**src/rtl/score_keeper.sv**
```systemverilog
// ----------------------------------------------------------------------------
// score_keeper
//   Match scoring and serve sequencing for Pong. Counts goals for P1 and P2,
//   paces the serve delay in frames and declares the match winner. Feeds the
//   thermometer pip inputs of the score display and the freeze/serve controls
//   of the ball stage.
//
// Parameters
//   MAX_POINTS          points needed to win (1..7)
//   SERVE_DELAY_FRAMES  frame_tick pulses spent waiting before a serve (>= 1)
//
// Ports
//   clk          pixel clock, all state on its rising edge
//   rst_n        asynchronous active-low reset
//   frame_tick   one-clk pulse per frame
//   goal_p1      level, P1 scores (only its rising edge acts)
//   goal_p2      level, P2 scores (only its rising edge acts)
//   start_btn    level, start / new-match request (rising edge acts)
//   score_p1/2   current points, 0..MAX_POINTS
//   pips_p1/2    thermometer of the scores, bit i = (score > i)
//   ball_freeze  1 = ball held at centre
//   serve        one-clk launch pulse
//   serve_dir    0 = serve toward P1, 1 = serve toward P2
//   game_over    1 while the match is decided
//   winner       00 none, 01 P1, 10 P2; held until the next match starts
// ----------------------------------------------------------------------------
module score_keeper #(
    parameter int unsigned MAX_POINTS         = 5,
    parameter int unsigned SERVE_DELAY_FRAMES = 60
) (
    input  logic       clk,
    input  logic       rst_n,
    input  logic       frame_tick,
    input  logic       goal_p1,
    input  logic       goal_p2,
    input  logic       start_btn,
    output logic [2:0] score_p1,
    output logic [2:0] score_p2,
    output logic [4:0] pips_p1,
    output logic [4:0] pips_p2,
    output logic       ball_freeze,
    output logic       serve,
    output logic       serve_dir,
    output logic       game_over,
    output logic [1:0] winner
);

    localparam int unsigned CntW = (SERVE_DELAY_FRAMES > 1) ? $clog2(SERVE_DELAY_FRAMES) : 1;
    localparam logic [CntW-1:0] CntLast = CntW'(SERVE_DELAY_FRAMES - 1);
    localparam logic [2:0] MaxScore = 3'(MAX_POINTS);

    typedef enum logic [1:0] {
        StIdle,
        StServeWait,
        StPlay,
        StGameOver
    } state_e;

    state_e          state_q, state_d;
    logic [2:0]      score_p1_q, score_p1_d;
    logic [2:0]      score_p2_q, score_p2_d;
    logic [1:0]      winner_q, winner_d;
    logic            serve_dir_q, serve_dir_d;
    logic            serve_q, serve_d;
    logic [CntW-1:0] cnt_q, cnt_d;

    // Edge-detect history; reset to 1 so a level already high at reset
    // release is not mistaken for a fresh edge.
    logic goal_p1_q, goal_p2_q, start_q;
    logic rise_p1, rise_p2, rise_start;

    logic [2:0] p1_inc, p2_inc;

    assign rise_p1    = goal_p1 & ~goal_p1_q;
    assign rise_p2    = goal_p2 & ~goal_p2_q;
    assign rise_start = start_btn & ~start_q;

    // Saturating increments; the FSM leaves PLAY on reaching MaxScore, the
    // clamp only guards against ever wrapping.
    assign p1_inc = (score_p1_q < MaxScore) ? score_p1_q + 3'd1 : score_p1_q;
    assign p2_inc = (score_p2_q < MaxScore) ? score_p2_q + 3'd1 : score_p2_q;

    always_comb begin
        state_d     = state_q;
        score_p1_d  = score_p1_q;
        score_p2_d  = score_p2_q;
        winner_d    = winner_q;
        serve_dir_d = serve_dir_q;
        serve_d     = 1'b0;
        cnt_d       = cnt_q;

        unique case (state_q)
            StIdle, StGameOver: begin
                if (rise_start) begin
                    state_d    = StServeWait;
                    score_p1_d = 3'd0;
                    score_p2_d = 3'd0;
                    winner_d   = 2'b00;
                    cnt_d      = '0;
                end
            end

            StServeWait: begin
                // Goal and start edges are deliberately ignored while waiting.
                if (frame_tick) begin
                    if (cnt_q == CntLast) begin
                        state_d = StPlay;
                        serve_d = 1'b1;
                        cnt_d   = '0;
                    end else begin
                        cnt_d = cnt_q + 1'b1;
                    end
                end
            end

            StPlay: begin
                // Counter is idle here; holding it at zero also gives a goal
                // priority over a coincident frame_tick.
                cnt_d = '0;
                if (rise_p1 && rise_p2) begin
                    // Simultaneous goals: point is replayed, nobody scores.
                    state_d = StServeWait;
                end else if (rise_p1) begin
                    score_p1_d  = p1_inc;
                    serve_dir_d = 1'b1;  // serve toward the conceding player (P2)
                    if (p1_inc == MaxScore) begin
                        state_d  = StGameOver;
                        winner_d = 2'b01;
                    end else begin
                        state_d = StServeWait;
                    end
                end else if (rise_p2) begin
                    score_p2_d  = p2_inc;
                    serve_dir_d = 1'b0;  // serve toward P1
                    if (p2_inc == MaxScore) begin
                        state_d  = StGameOver;
                        winner_d = 2'b10;
                    end else begin
                        state_d = StServeWait;
                    end
                end
            end

            default: state_d = StIdle;
        endcase
    end

    always_ff @(posedge clk or negedge rst_n) begin
        if (!rst_n) begin
            state_q     <= StIdle;
            score_p1_q  <= 3'd0;
            score_p2_q  <= 3'd0;
            winner_q    <= 2'b00;
            serve_dir_q <= 1'b0;
            serve_q     <= 1'b0;
            cnt_q       <= '0;
            goal_p1_q   <= 1'b1;
            goal_p2_q   <= 1'b1;
            start_q     <= 1'b1;
        end else begin
            state_q     <= state_d;
            score_p1_q  <= score_p1_d;
            score_p2_q  <= score_p2_d;
            winner_q    <= winner_d;
            serve_dir_q <= serve_dir_d;
            serve_q     <= serve_d;
            cnt_q       <= cnt_d;
            goal_p1_q   <= goal_p1;
            goal_p2_q   <= goal_p2;
            start_q     <= start_btn;
        end
    end

    // Pips decode straight from the score registers so they move on the same
    // edge as the score; bits at or above MAX_POINTS are forced low.
    always_comb begin
        pips_p1 = 5'b00000;
        pips_p2 = 5'b00000;
        for (int unsigned i = 0; i < 5; i++) begin
            pips_p1[i] = (i < MAX_POINTS) && (score_p1_q > 3'(i));
            pips_p2[i] = (i < MAX_POINTS) && (score_p2_q > 3'(i));
        end
    end

    assign score_p1    = score_p1_q;
    assign score_p2    = score_p2_q;
    assign winner      = winner_q;
    assign serve_dir   = serve_dir_q;
    assign serve       = serve_q;
    assign ball_freeze = (state_q != StPlay);
    assign game_over   = (state_q == StGameOver);

endmodule

```
**config.mk**
```make
export PLATFORM = asap7
export DESIGN_NAME = score_keeper
export DESIGN_NICKNAME = d
export VERILOG_FILES = /design/src/rtl/score_keeper.sv
export SDC_FILE = /design/constraint.sdc
export NUM_CORES = 1
export LEC_CHECK = 0
export BUFFER_PORTS_ARGS = -buffer_cell BUFx3_ASAP7_75t_R
export CAP_MARGIN = 5
export CORE_MARGIN = 3
export CORE_UTILIZATION = 50
export CORNER = TC
export CTS_CLUSTER_DIAMETER = 10
export DETAILED_ROUTE_END_ITERATION = 10
export PLACE_DENSITY = 0.74
export SLEW_MARGIN = 20
export SYNTH_ARGS = -nofsm -noshare
export SYNTH_HDL_FRONTEND = slang
export SYNTH_SLANG_ARGS = --single-unit
```
**constraint.sdc**
```tcl
# times in ps, capacitances in fF
create_clock -name clk -period 460 [get_ports clk]
set_input_delay 92 -clock clk [delete_from_list [all_inputs] [get_ports clk]]
set_output_delay 92 -clock clk [all_outputs]
set_load 10 [all_outputs]
```
==> run metrics, run 1 <==
status=complete, no violations; CTS tree=done; GRT overflow=0; Slew HR=68.8%; die width=12.1 microns; yosys warns=1; HP Class=in2reg; worst-skew pair later-pin latency=49 ps; area grow syn2layout=22.7%; Hold-fix buffers, CTS=0; CTS clk-pin slew, worst paths=39 ps; post-route cell area=23.0 sq um; r2r startpoint=state_q[1]; I/O pins=28; PortBufs=27; Largest stage delay, worst path=105 ps; vias=1,442; Netlist cell types=33; gr usage total=3.34%; # clock sinks=21; final worst path period share=74.0%; Reg2Reg Setup Slack=183 ps; Adder-Cell Fraction of Synth Area=0.700%; Initial Utilization=54.6%; area fraction in compound gates after synthesis=19.8%; largest net degree at the start of global routing=22; synthesized flop and latch total=21; Fin. Hold Viols=0; share of cells above drive strength 1=38.7%; RSZ-0062 raised after global routing=no; Avg Cell Area, Syn=0.139 sq um; leakage power total=18.6 nW; post-CTS sizing=0; final setup fails=0; DR WL/cell=1.83 microns; Slew @ Worst Pin=99.9 ps; NumNets Final=188; Worst VDD drop=2.67 mV; diodes inserted=0; Pwr Density=12,500 mW/mm^2; row cnt=21; area of the multi-input gates=8.97 sq um; post-DP HPWL=331 microns; Slowest cell on crit path=DFFASRHQNx1; ranking of synthesized cells by area=DFFASRHQNx1 42%, AND2x2 4.7%, OA21x2 4.4%, AND3x1 4.2%, AO21x1 4.2%; fmax=2.94 GHz; post-synthesis xor/xnor area fraction=3.42%; Post-Syn Area=18.7 sq um; Final Max Slew Viols=0; initial drt markers=34; Synth top area share=42.5%; fin crit period=340 ps; most frequent cells in the layout=27 x BUFx3, 21 x DFFASRHQNx1, 21 x TIEHIx1; Seq/Total Area, Yosys=42.5%; clk buf depth=2; FF-to-FF path depth=6; hold depth=1; fill cell count=208; first-pass GRT wire length=651 microns; Simple-Gate Fraction of Synth Area=23.9%; Hold Path Sink=start_q; Data arrival, critical path=248 ps; die area=147 sq um; post-layout util=67.0%; worst-path cell chain=INVx8 -> AND2x4 -> INVx6 -> BUFx3; clock skew=4.91 ps; largest family of logic cells by synthesized area=simple AND/OR/NAND/NOR gates; CP max FO=7; Worst EP required=368 ps; post-CTS setup buffers=0; Sequential Area=7.96 sq um; Final Wtd Congestion=0.505; post-place instance area=22.6 sq um; CTS buffer count=3; most common flop cell mapped by yosys=DFFASRHQNx1; Startpoint Class=flip-flop; synthesized instance count=135; commonest non-fill, non-tap cell in the layout=BUFx3; drc violations=0; Final ANT Viol Nets=0; Max-cap violations=0; core area=34.3 sq um; htree depth=1; asr flop ratio synth=100%; post-synth top area cell=DFFASRHQNx1; vias in the first global route=1,327; clk root buf=BUFx2; Avg Vias per Cell=6.47; Hold Startpoint=start_btn; Pre-antenna DRT Iters=2; WS Path Type=reg2out; Die H=12.1 microns; Sum Neg Setup Slack=0 ps; CP top delay family=flip-flops; r2r endpoint=score_p2[0]; Buf/Inv on CP=3; DRT Wirelength=409 microns; crit end category=primary output
-- synth_stat cells, types with 4 or more instances --
master,n
DFFASRHQNx1,21
INVx1,14
AND2x2,10
AND3x1,9
AO21x1,9
NAND2x1,8
OA21x2,8
AO32x1,4
NOR2x1,4
OAI21x1,4
OR3x1,4
OR4x1,4
XNOR2x2,4
-- state kept, by name (all words and copies together), names as in the netlist --
name       flops
state_q        2
score_p1       3
winner         2
goal_p2_q      1
serve          1
goal_p1_q      1
serve_dir      1
score_p2       3
cnt_q          6
start_q        1
-- routing by layer --
| layer | part of all wire [%] | global-route usage, % | vias to the layer above | wire (microns) |
|---|---|---|---|---|
| M7 | 0 | 0 | - | 0 |
| M6 | 0 | 0 | 0 | 0 |
| M5 | 2.4 | 0.896 | 0 | 10 |
| M4 | 13 | 2.08 | 17 | 54 |
| M3 | 48 | 6.63 | 108 | 195 |
| M2 | 36 | 6.69 | 787 | 147 |
| M1 | - | - | 530 | - |
-- through the flow --
stage	total power, W	hold slack (ps)	setup slack, ps	std cells
6_report	0.000288	36.9	120	223
5_1_grt	0.000297	33.8	113	223
4_1_cts	0.000289	36.6	120	223
3_5_place_dp	0.000257	58.0	181	219
3_3_place_gp	0.000255	57.7	183	219
2_1_floorplan	0.000228	56.1	158	155
-- report_power, final --
| group | switching (W) | internal, W |
|---|---|---|
| sequential | 0.0000204 | 0.0000616 |
| combinational | 0.000108 | 0.0000641 |
| clock | 0.0000173 | 0.0000158 |
-- final cells by class --
cell class | count | share of cell area [%]
multi-input combinational | 88 | 39.0
tap | 42 | 5.33
sequential | 21 | 34.6
timing repair buffer | 27 | 10.3
tie | 21 | 3.99
inverter | 20 | 4.95
clock buffer | 4 | 1.84
-- worst max path at each step --
| stage | from | to | slack, ps | depth (start not counted) |
|---|---|---|---|---|
| final | state_q[1] | ball_freeze | 120 | 4 |
| after global routing | state_q[1] | ball_freeze | 113 | 4 |
| after floorplan | score_p2[1] | pips_p2[2] | 158 | 2 |
| after detailed placement | start_btn | state_q[0] | 181 | 6 |
| after global placement | state_q[1] | ball_freeze | 183 | 4 |
| after CTS | state_q[1] | ball_freeze | 120 | 4 |
-- cell families after synthesis --
family                   Yosys count
adder cells (fa/ha/maj)            1
AND/OR/NAND/NOR                   48
AO/OA/AOI/OAI                     35
buffers and inverters             25
flip-flops                        21
other                              1
XOR/XNOR                           4
Note: power is estimated with default switching activity, not from simulation.
==> inputs of run 2 (changes only) <==
clock period = 330 ps   (was 460 ps; I/O delays follow)
==> run 2 against run 1 <==
Global-route usage barely moved. Register-to-register slack got worse by 120 ps. Clock skew rose by 1.2 ps. Power rose by 35%. Design area fell by 0.57%. Routed wire length fell by 1.7%. First-iteration DRC count did not move. Critical path type unchanged. Largest cell class unchanged.
==> run metrics, run 2 (synthesis gave the netlist of run 1 again) <==
most frequent cells in the layout=27 x BUFx3, 21 x DFFASRHQNx1, 21 x TIEHIx1 (unchanged); max FFs per register=6 (unchanged); vias=1,383 (was 1,442); CTS tree=done (unchanged); first-pass GRT wire length=641 microns (was 651 microns); clk root buf=BUFx2 (unchanged); Avg Vias per Cell=6.20 (was 6.47); post-CTS sizing=0 (unchanged); vias in the first global route=1,255 (was 1,327); sequential group share of total power=29.5% (was 28.5%); fmax=3.22 GHz; # clock sinks=21 (unchanged); CP max FO=7 (unchanged); Largest stage delay, worst path=104 ps (was 105 ps); Slowest cell on crit path=DFFASRHQNx1 (unchanged); Worst EP required=264 ps (was 368 ps); Die H=12.1 microns (unchanged); clk buf depth=2 (unchanged); Net Sw Power=0.000202 W (was 0.000146 W); Final Wtd Congestion=0.493 (was 0.505); GRT overflow=0 (unchanged); post-place instance area=22.6 sq um (unchanged); Pre-antenna DRT Iters=4 (was 2); largest net degree at the start of global routing=22 (unchanged); hold depth=1 (unchanged); Cell Int Power=0.000188 W (was 0.000142 W); WL M2=160 microns (was 147 microns); Slew HR=68.2% (was 68.8%); clock skew=6.07 ps (was 4.91 ps); worst-skew pair later-pin latency=48 ps (was 49 ps); commonest non-fill, non-tap cell in the layout=BUFx3 (unchanged); Slew @ Worst Pin=102 ps (was 99.9 ps); RSZ-0062 raised after global routing=no (unchanged); leakage power total=18.4 nW (was 18.6 nW); M3 wire len=179 microns (was 195 microns); post-DP HPWL=321 microns (was 331 microns); CTS clk-pin slew, worst paths=39 ps (about the same); row cnt=21 (unchanged); DRT Wirelength=402 microns (was 409 microns); area of the multi-input gates=8.97 sq um (unchanged); Initial Utilization=54.6% (unchanged); Sequential Area=7.96 sq um (unchanged); largest register by flop count=cnt_q (unchanged); fin crit period=310 ps; clock share of power=9.0% (was 11.5%); Data arrival, critical path=244 ps (was 248 ps); Final Max Slew Viols=0 (unchanged); post-route cell area=22.9 sq um (was 23.0 sq um); Max-cap violations=0 (unchanged); FF-to-FF path depth=6 (unchanged); final worst path period share=94.1%; Pwr Density=17,000 mW/mm^2 (was 12,500 mW/mm^2); HP Class=in2reg (unchanged); WS Path Type=reg2out (unchanged); area grow syn2layout=22.0% (was 22.7%); NumNets Final=188 (unchanged); status=complete, no violations (unchanged); fill cell count=214 (was 208); I/O pins=28 (unchanged); gr usage total=3.30% (was 3.34%); Switching Share=51.8% (was 50.8%); Startpoint Class=flip-flop (unchanged); M4 routed WL=47 microns (was 54 microns); htree depth=1 (unchanged); core area=34.3 sq um (unchanged); initial drt markers=34 (unchanged); diodes inserted=0 (unchanged); drc violations=0 (unchanged); Sum Neg Setup Slack=0 ps (unchanged); Fin. Hold Viols=0 (unchanged); DR WL/cell=1.80 microns (was 1.83 microns); die width=12.1 microns (unchanged); Hold-fix buffers, CTS=0 (unchanged); PortBufs=27 (unchanged); Worst VDD drop=4.34 mV (was 2.67 mV); die area=147 sq um (unchanged); share of cells above drive strength 1=38.7% (unchanged); Final ANT Viol Nets=0 (unchanged); crit end category=primary output (unchanged); part of the power in combinational logic=61.5% (was 60.0%); worst-path cell chain=INVx8 -> AND2x4 -> INVx6 -> BUFx3 (unchanged); post-CTS setup buffers=0 (unchanged); CTS buffer count=3 (unchanged); final setup fails=0 (unchanged)
==> run 2: cell count changes in the layout (fill, tap and decap cells not counted) <==
cell    change
BUFx10      -1
BUFx2       +1
==> run 2: per-stage QoR <==
| stage | util [%] | instances | hold WS (ps) | total power [W] | setup slack, ps |
|---|---|---|---|---|---|
| after global placement | 65.8 | 219 | 58.9 | 0.000356 | 69.0 |
| after CTS | 66.7 | 223 | 12.5 | 0.000392 | 18.3 |
| after floorplan | - | 155 | 39.3 | 0.000317 | 46.0 |
| final | 66.7 | 223 | 12.1 | 0.000390 | 19.6 |
| after detailed placement | 65.8 | 219 | 58.9 | 0.000358 | 64.5 |
| after global routing | 66.7 | 223 | 10.8 | 0.000404 | 11.5 |
==> run 2: power groups by stage <==
stage | sequential [W] | combinational (W) | clock, W
2_1_floorplan | 0.000107 | 0.000211 | 0
3_3_place_gp | 0.000116 | 0.000240 | 0
3_5_place_dp | 0.000117 | 0.000240 | 0
4_1_cts | 0.000115 | 0.000242 | 0.0000358
5_1_grt | 0.000117 | 0.000249 | 0.0000377
6_report | 0.000115 | 0.000240 | 0.0000352
==> run 2: layer usage <==
| metal | up-vias | share of wire (%) | global-route usage [%] |
|---|---|---|---|
| M6 | 0 | 0 | 0 |
| M1 | 530 | - | - |
| M2 | 771 | 40 | 7.63 |
| M5 | 0 | 3.5 | 0.977 |
| M4 | 17 | 12 | 1.92 |
| M7 | - | 0 | 0 |
| M3 | 65 | 45 | 5.65 |
==> run 2: worst max-delay path: cells and delay by family, from the launching register on <==
family	cells	cell delay (ps)
buffers and inverters	3	61
and+or+nand+nor	1	29
DFF	1	104
==> run 2: final cells by class <==
type,count,share of cell area (%)
Clock buffer,4,1.28
Tie cell,21,4.02
Tap cell,42,5.36
Timing Repair Buffer,27,10.3
Inverter,20,4.97
Sequential cell,21,34.8
Multi-Input combinational cell,88,39.2
==> run 2: final timing paths <==
check	startpoint	end	slack [ps]
setup / recovery	state_q[1]	ball_freeze	20
setup reg to reg	state_q[1]	score_p2[0]	60
max in group asynchronous	rst_n	goal_p2_q	271
hold reg to reg	serve_dir	serve_dir	57
min in group asynchronous	rst_n	winner[1]	14
hold / removal	goal_p1	goal_p1_q	12
==> inputs of run 3 (changes only) <==
CELL_PAD_IN_SITES_DETAIL_PLACEMENT = 1   (was default)
CELL_PAD_IN_SITES_GLOBAL_PLACEMENT = 1   (was default)
CORE_UTILIZATION = 44   (was 50)
PLACE_DENSITY = default   (was 0.74)
PLACE_DENSITY_LB_ADDON = 0.1   (was default)
==> run 3 against run 2 <==
Worst setup slack got worse by 2.1 ps. Cell count up 1.8%. Design area grew 0.51%. Flip-flop and latch count did not move. Hold slack better by 0.46 ps. Combinational power about the same. Sequential share of layout area down 0.18 points. First-iteration DRC count is 26% lower. Clock power rose by 2%. Routed wire length increased by 11%. Register-to-register slack hardly changed. Critical path depth is the same. Critical path type unchanged. Critical endpoint unchanged. Largest power group unchanged. Highest routed layer unchanged.
==> run metrics, run 3 (synthesis gave the netlist of run 1 again) <==
status=complete, no violations (unchanged); share of cells above drive strength 1=38.7% (unchanged); Slowest cell on crit path=DFFASRHQNx1 (unchanged); r2r startpoint=state_q[1] (unchanged); Data arrival, critical path=246 ps (was 244 ps); Tot Pwr=0.000392 W (was 0.000390 W); worst-path cell chain=INVx8 -> AND2x4 -> INVx6 -> BUFx3 (unchanged); final worst path period share=94.7% (was 94.1%); area of the multi-input gates=8.97 sq um (unchanged); Final Max Slew Viols=0 (unchanged); Startpoint Class=flip-flop (unchanged); clk buf depth=2 (unchanged); M3 wire len=216 microns (was 179 microns); Die H=12.5 microns (was 12.1 microns); Worst VDD drop=3.96 mV (was 4.34 mV); Pre-antenna DRT Iters=2 (was 4); Pwr Density=17,100 mW/mm^2 (was 17,000 mW/mm^2); Switching Share=52.1% (was 51.8%); vias=1,383 (unchanged); Max-cap violations=0 (unchanged); fmax=3.20 GHz (was 3.22 GHz); largest register by flop count=cnt_q (unchanged); Cell Int Power=0.000188 W (about the same); CP top delay family=flip-flops (unchanged); Buf/Inv on CP=3 (unchanged); NumNets Final=188 (unchanged); most frequent cells in the layout=27 x BUFx3, 21 x DFFASRHQNx1, 21 x TIEHIx1 (unchanged); hold depth=1 (unchanged); Net Sw Power=0.000204 W (was 0.000202 W); commonest non-fill, non-tap cell in the layout=BUFx3 (unchanged); leakage power total=18.4 nW (unchanged); WS Path Type=reg2out (unchanged); clock skew=4.33 ps (was 6.07 ps); Slew @ Worst Pin=99.3 ps (was 102 ps); # clock sinks=21 (unchanged); Largest stage delay, worst path=105 ps (was 104 ps); HP Class=in2reg (unchanged); max FFs per register=6 (unchanged); Fin. Hold Viols=0 (unchanged); M4 routed WL=55 microns (was 47 microns); CP max FO=7 (unchanged); PortBufs=27 (unchanged); die width=12.5 microns (was 12.1 microns); Setup WS post-layout=17.5 ps (was 19.6 ps); initial drt markers=25 (was 34); Slew HR=69.0% (was 68.2%); sequential group share of total power=29.5% (about the same); Levels on crit path=4 (unchanged); area grow syn2layout=22.6% (was 22.0%); Avg Vias per Cell=6.09 (was 6.20); drc violations=0 (unchanged); FF-to-FF path depth=6 (unchanged); CTS buffer count=3 (unchanged); fill cell count=307 (was 214); r2r endpoint=score_p2[0] (unchanged); CTS clk-pin slew, worst paths=38 ps (was 39 ps); Final ANT Viol Nets=0 (unchanged); crit path to=ball_freeze (unchanged); Initial Utilization=46.6% (was 54.6%); first-pass GRT wire length=697 microns (was 641 microns); GRT overflow=0 (unchanged); RSZ-0062 raised after global routing=no (unchanged); DR WL/cell=1.97 microns (was 1.80 microns); WL M2=165 microns (was 160 microns); post-CTS setup buffers=0 (unchanged); gr usage total=3.48% (was 3.30%); part of the power in combinational logic=61.3% (was 61.5%); vias in the first global route=1,350 (was 1,255); clk root buf=BUFx2 (unchanged); pre-CTS setup slack=64.1 ps (was 64.5 ps); final setup fails=0 (unchanged); Sequential Area=7.96 sq um (unchanged); Worst EP required=264 ps (about the same); Sum Neg Setup Slack=0 ps (unchanged); worst-skew pair later-pin latency=48 ps (about the same); DRT Wirelength=447 microns (was 402 microns); row cnt=23 (was 21); crit end category=primary output (unchanged); post-CTS sizing=0 (unchanged); Final Wtd Congestion=0.497 (was 0.493); core area=40.2 sq um (was 34.3 sq um); clock share of power=9.2% (was 9.0%); post-DP HPWL=362 microns (was 321 microns); I/O pins=28 (unchanged); diodes inserted=0 (unchanged); CTS tree=done (unchanged); fin crit period=312 ps (was 310 ps); die area=157 sq um (was 147 sq um); post-layout util=57.1% (was 66.7%); Reg2Reg Setup Slack=59 ps (was 60 ps); Critical Path Start=state_q[1] (unchanged); htree depth=1 (unchanged); Hold-fix buffers, CTS=0 (unchanged); largest net degree at the start of global routing=22 (unchanged)
[run 3: cell counts in the layout (fill, tap and decap cells not counted)]
No cell type changed its count.
[run 3: power groups by stage]
stage          combinational (W)  clock (W)  sequential, W
5_1_grt                 0.000251  0.0000385       0.000118
2_1_floorplan           0.000211          0       0.000107
4_1_cts                 0.000244  0.0000362       0.000116
3_5_place_dp            0.000243          0       0.000118
3_3_place_gp            0.000240          0       0.000117
6_report                0.000240  0.0000359       0.000116
[run 3: routing by layer]
layer / GRT usage, % / vias up / part of all wire (%)
M2: 6.92 / 773 / 37
M4: 2.49 / 12 / 12
M5: 0.580 / 0 / 2.2
M3: 6.94 / 68 / 48
M6: 0 / 0 / 0
M1: - / 530 / -
M7: 0 / - / 0
[run 3: through the flow]
stage,area (sq um),hold WS [ps],instances
final,23.0,12.6,227
after global placement,22.7,59.6,223
after floorplan,19.6,39.3,155
after CTS,23.0,13.2,227
after global routing,23.0,10.7,227
after detailed placement,22.7,60.3,223
[run 3: how the worst min path moves through the flow]
stage,from,endpoint
final,start_btn,start_q
after global routing,goal_p2,goal_p2_q
after CTS,start_btn,start_q
after detailed placement,serve_dir,serve_dir
after global placement,cnt_q[5],cnt_q[5]
after floorplan,rst_n,goal_p1_q
[run 3: layout make-up]
class,count,area share (%)
Clock buffer,4,1.27
Inverter,20,4.95
Multi-Input combinational cell,88,39.0
Sequential cell,21,34.6
Tap cell,46,5.84
Tie cell,21,4.00
Timing Repair Buffer,27,10.3
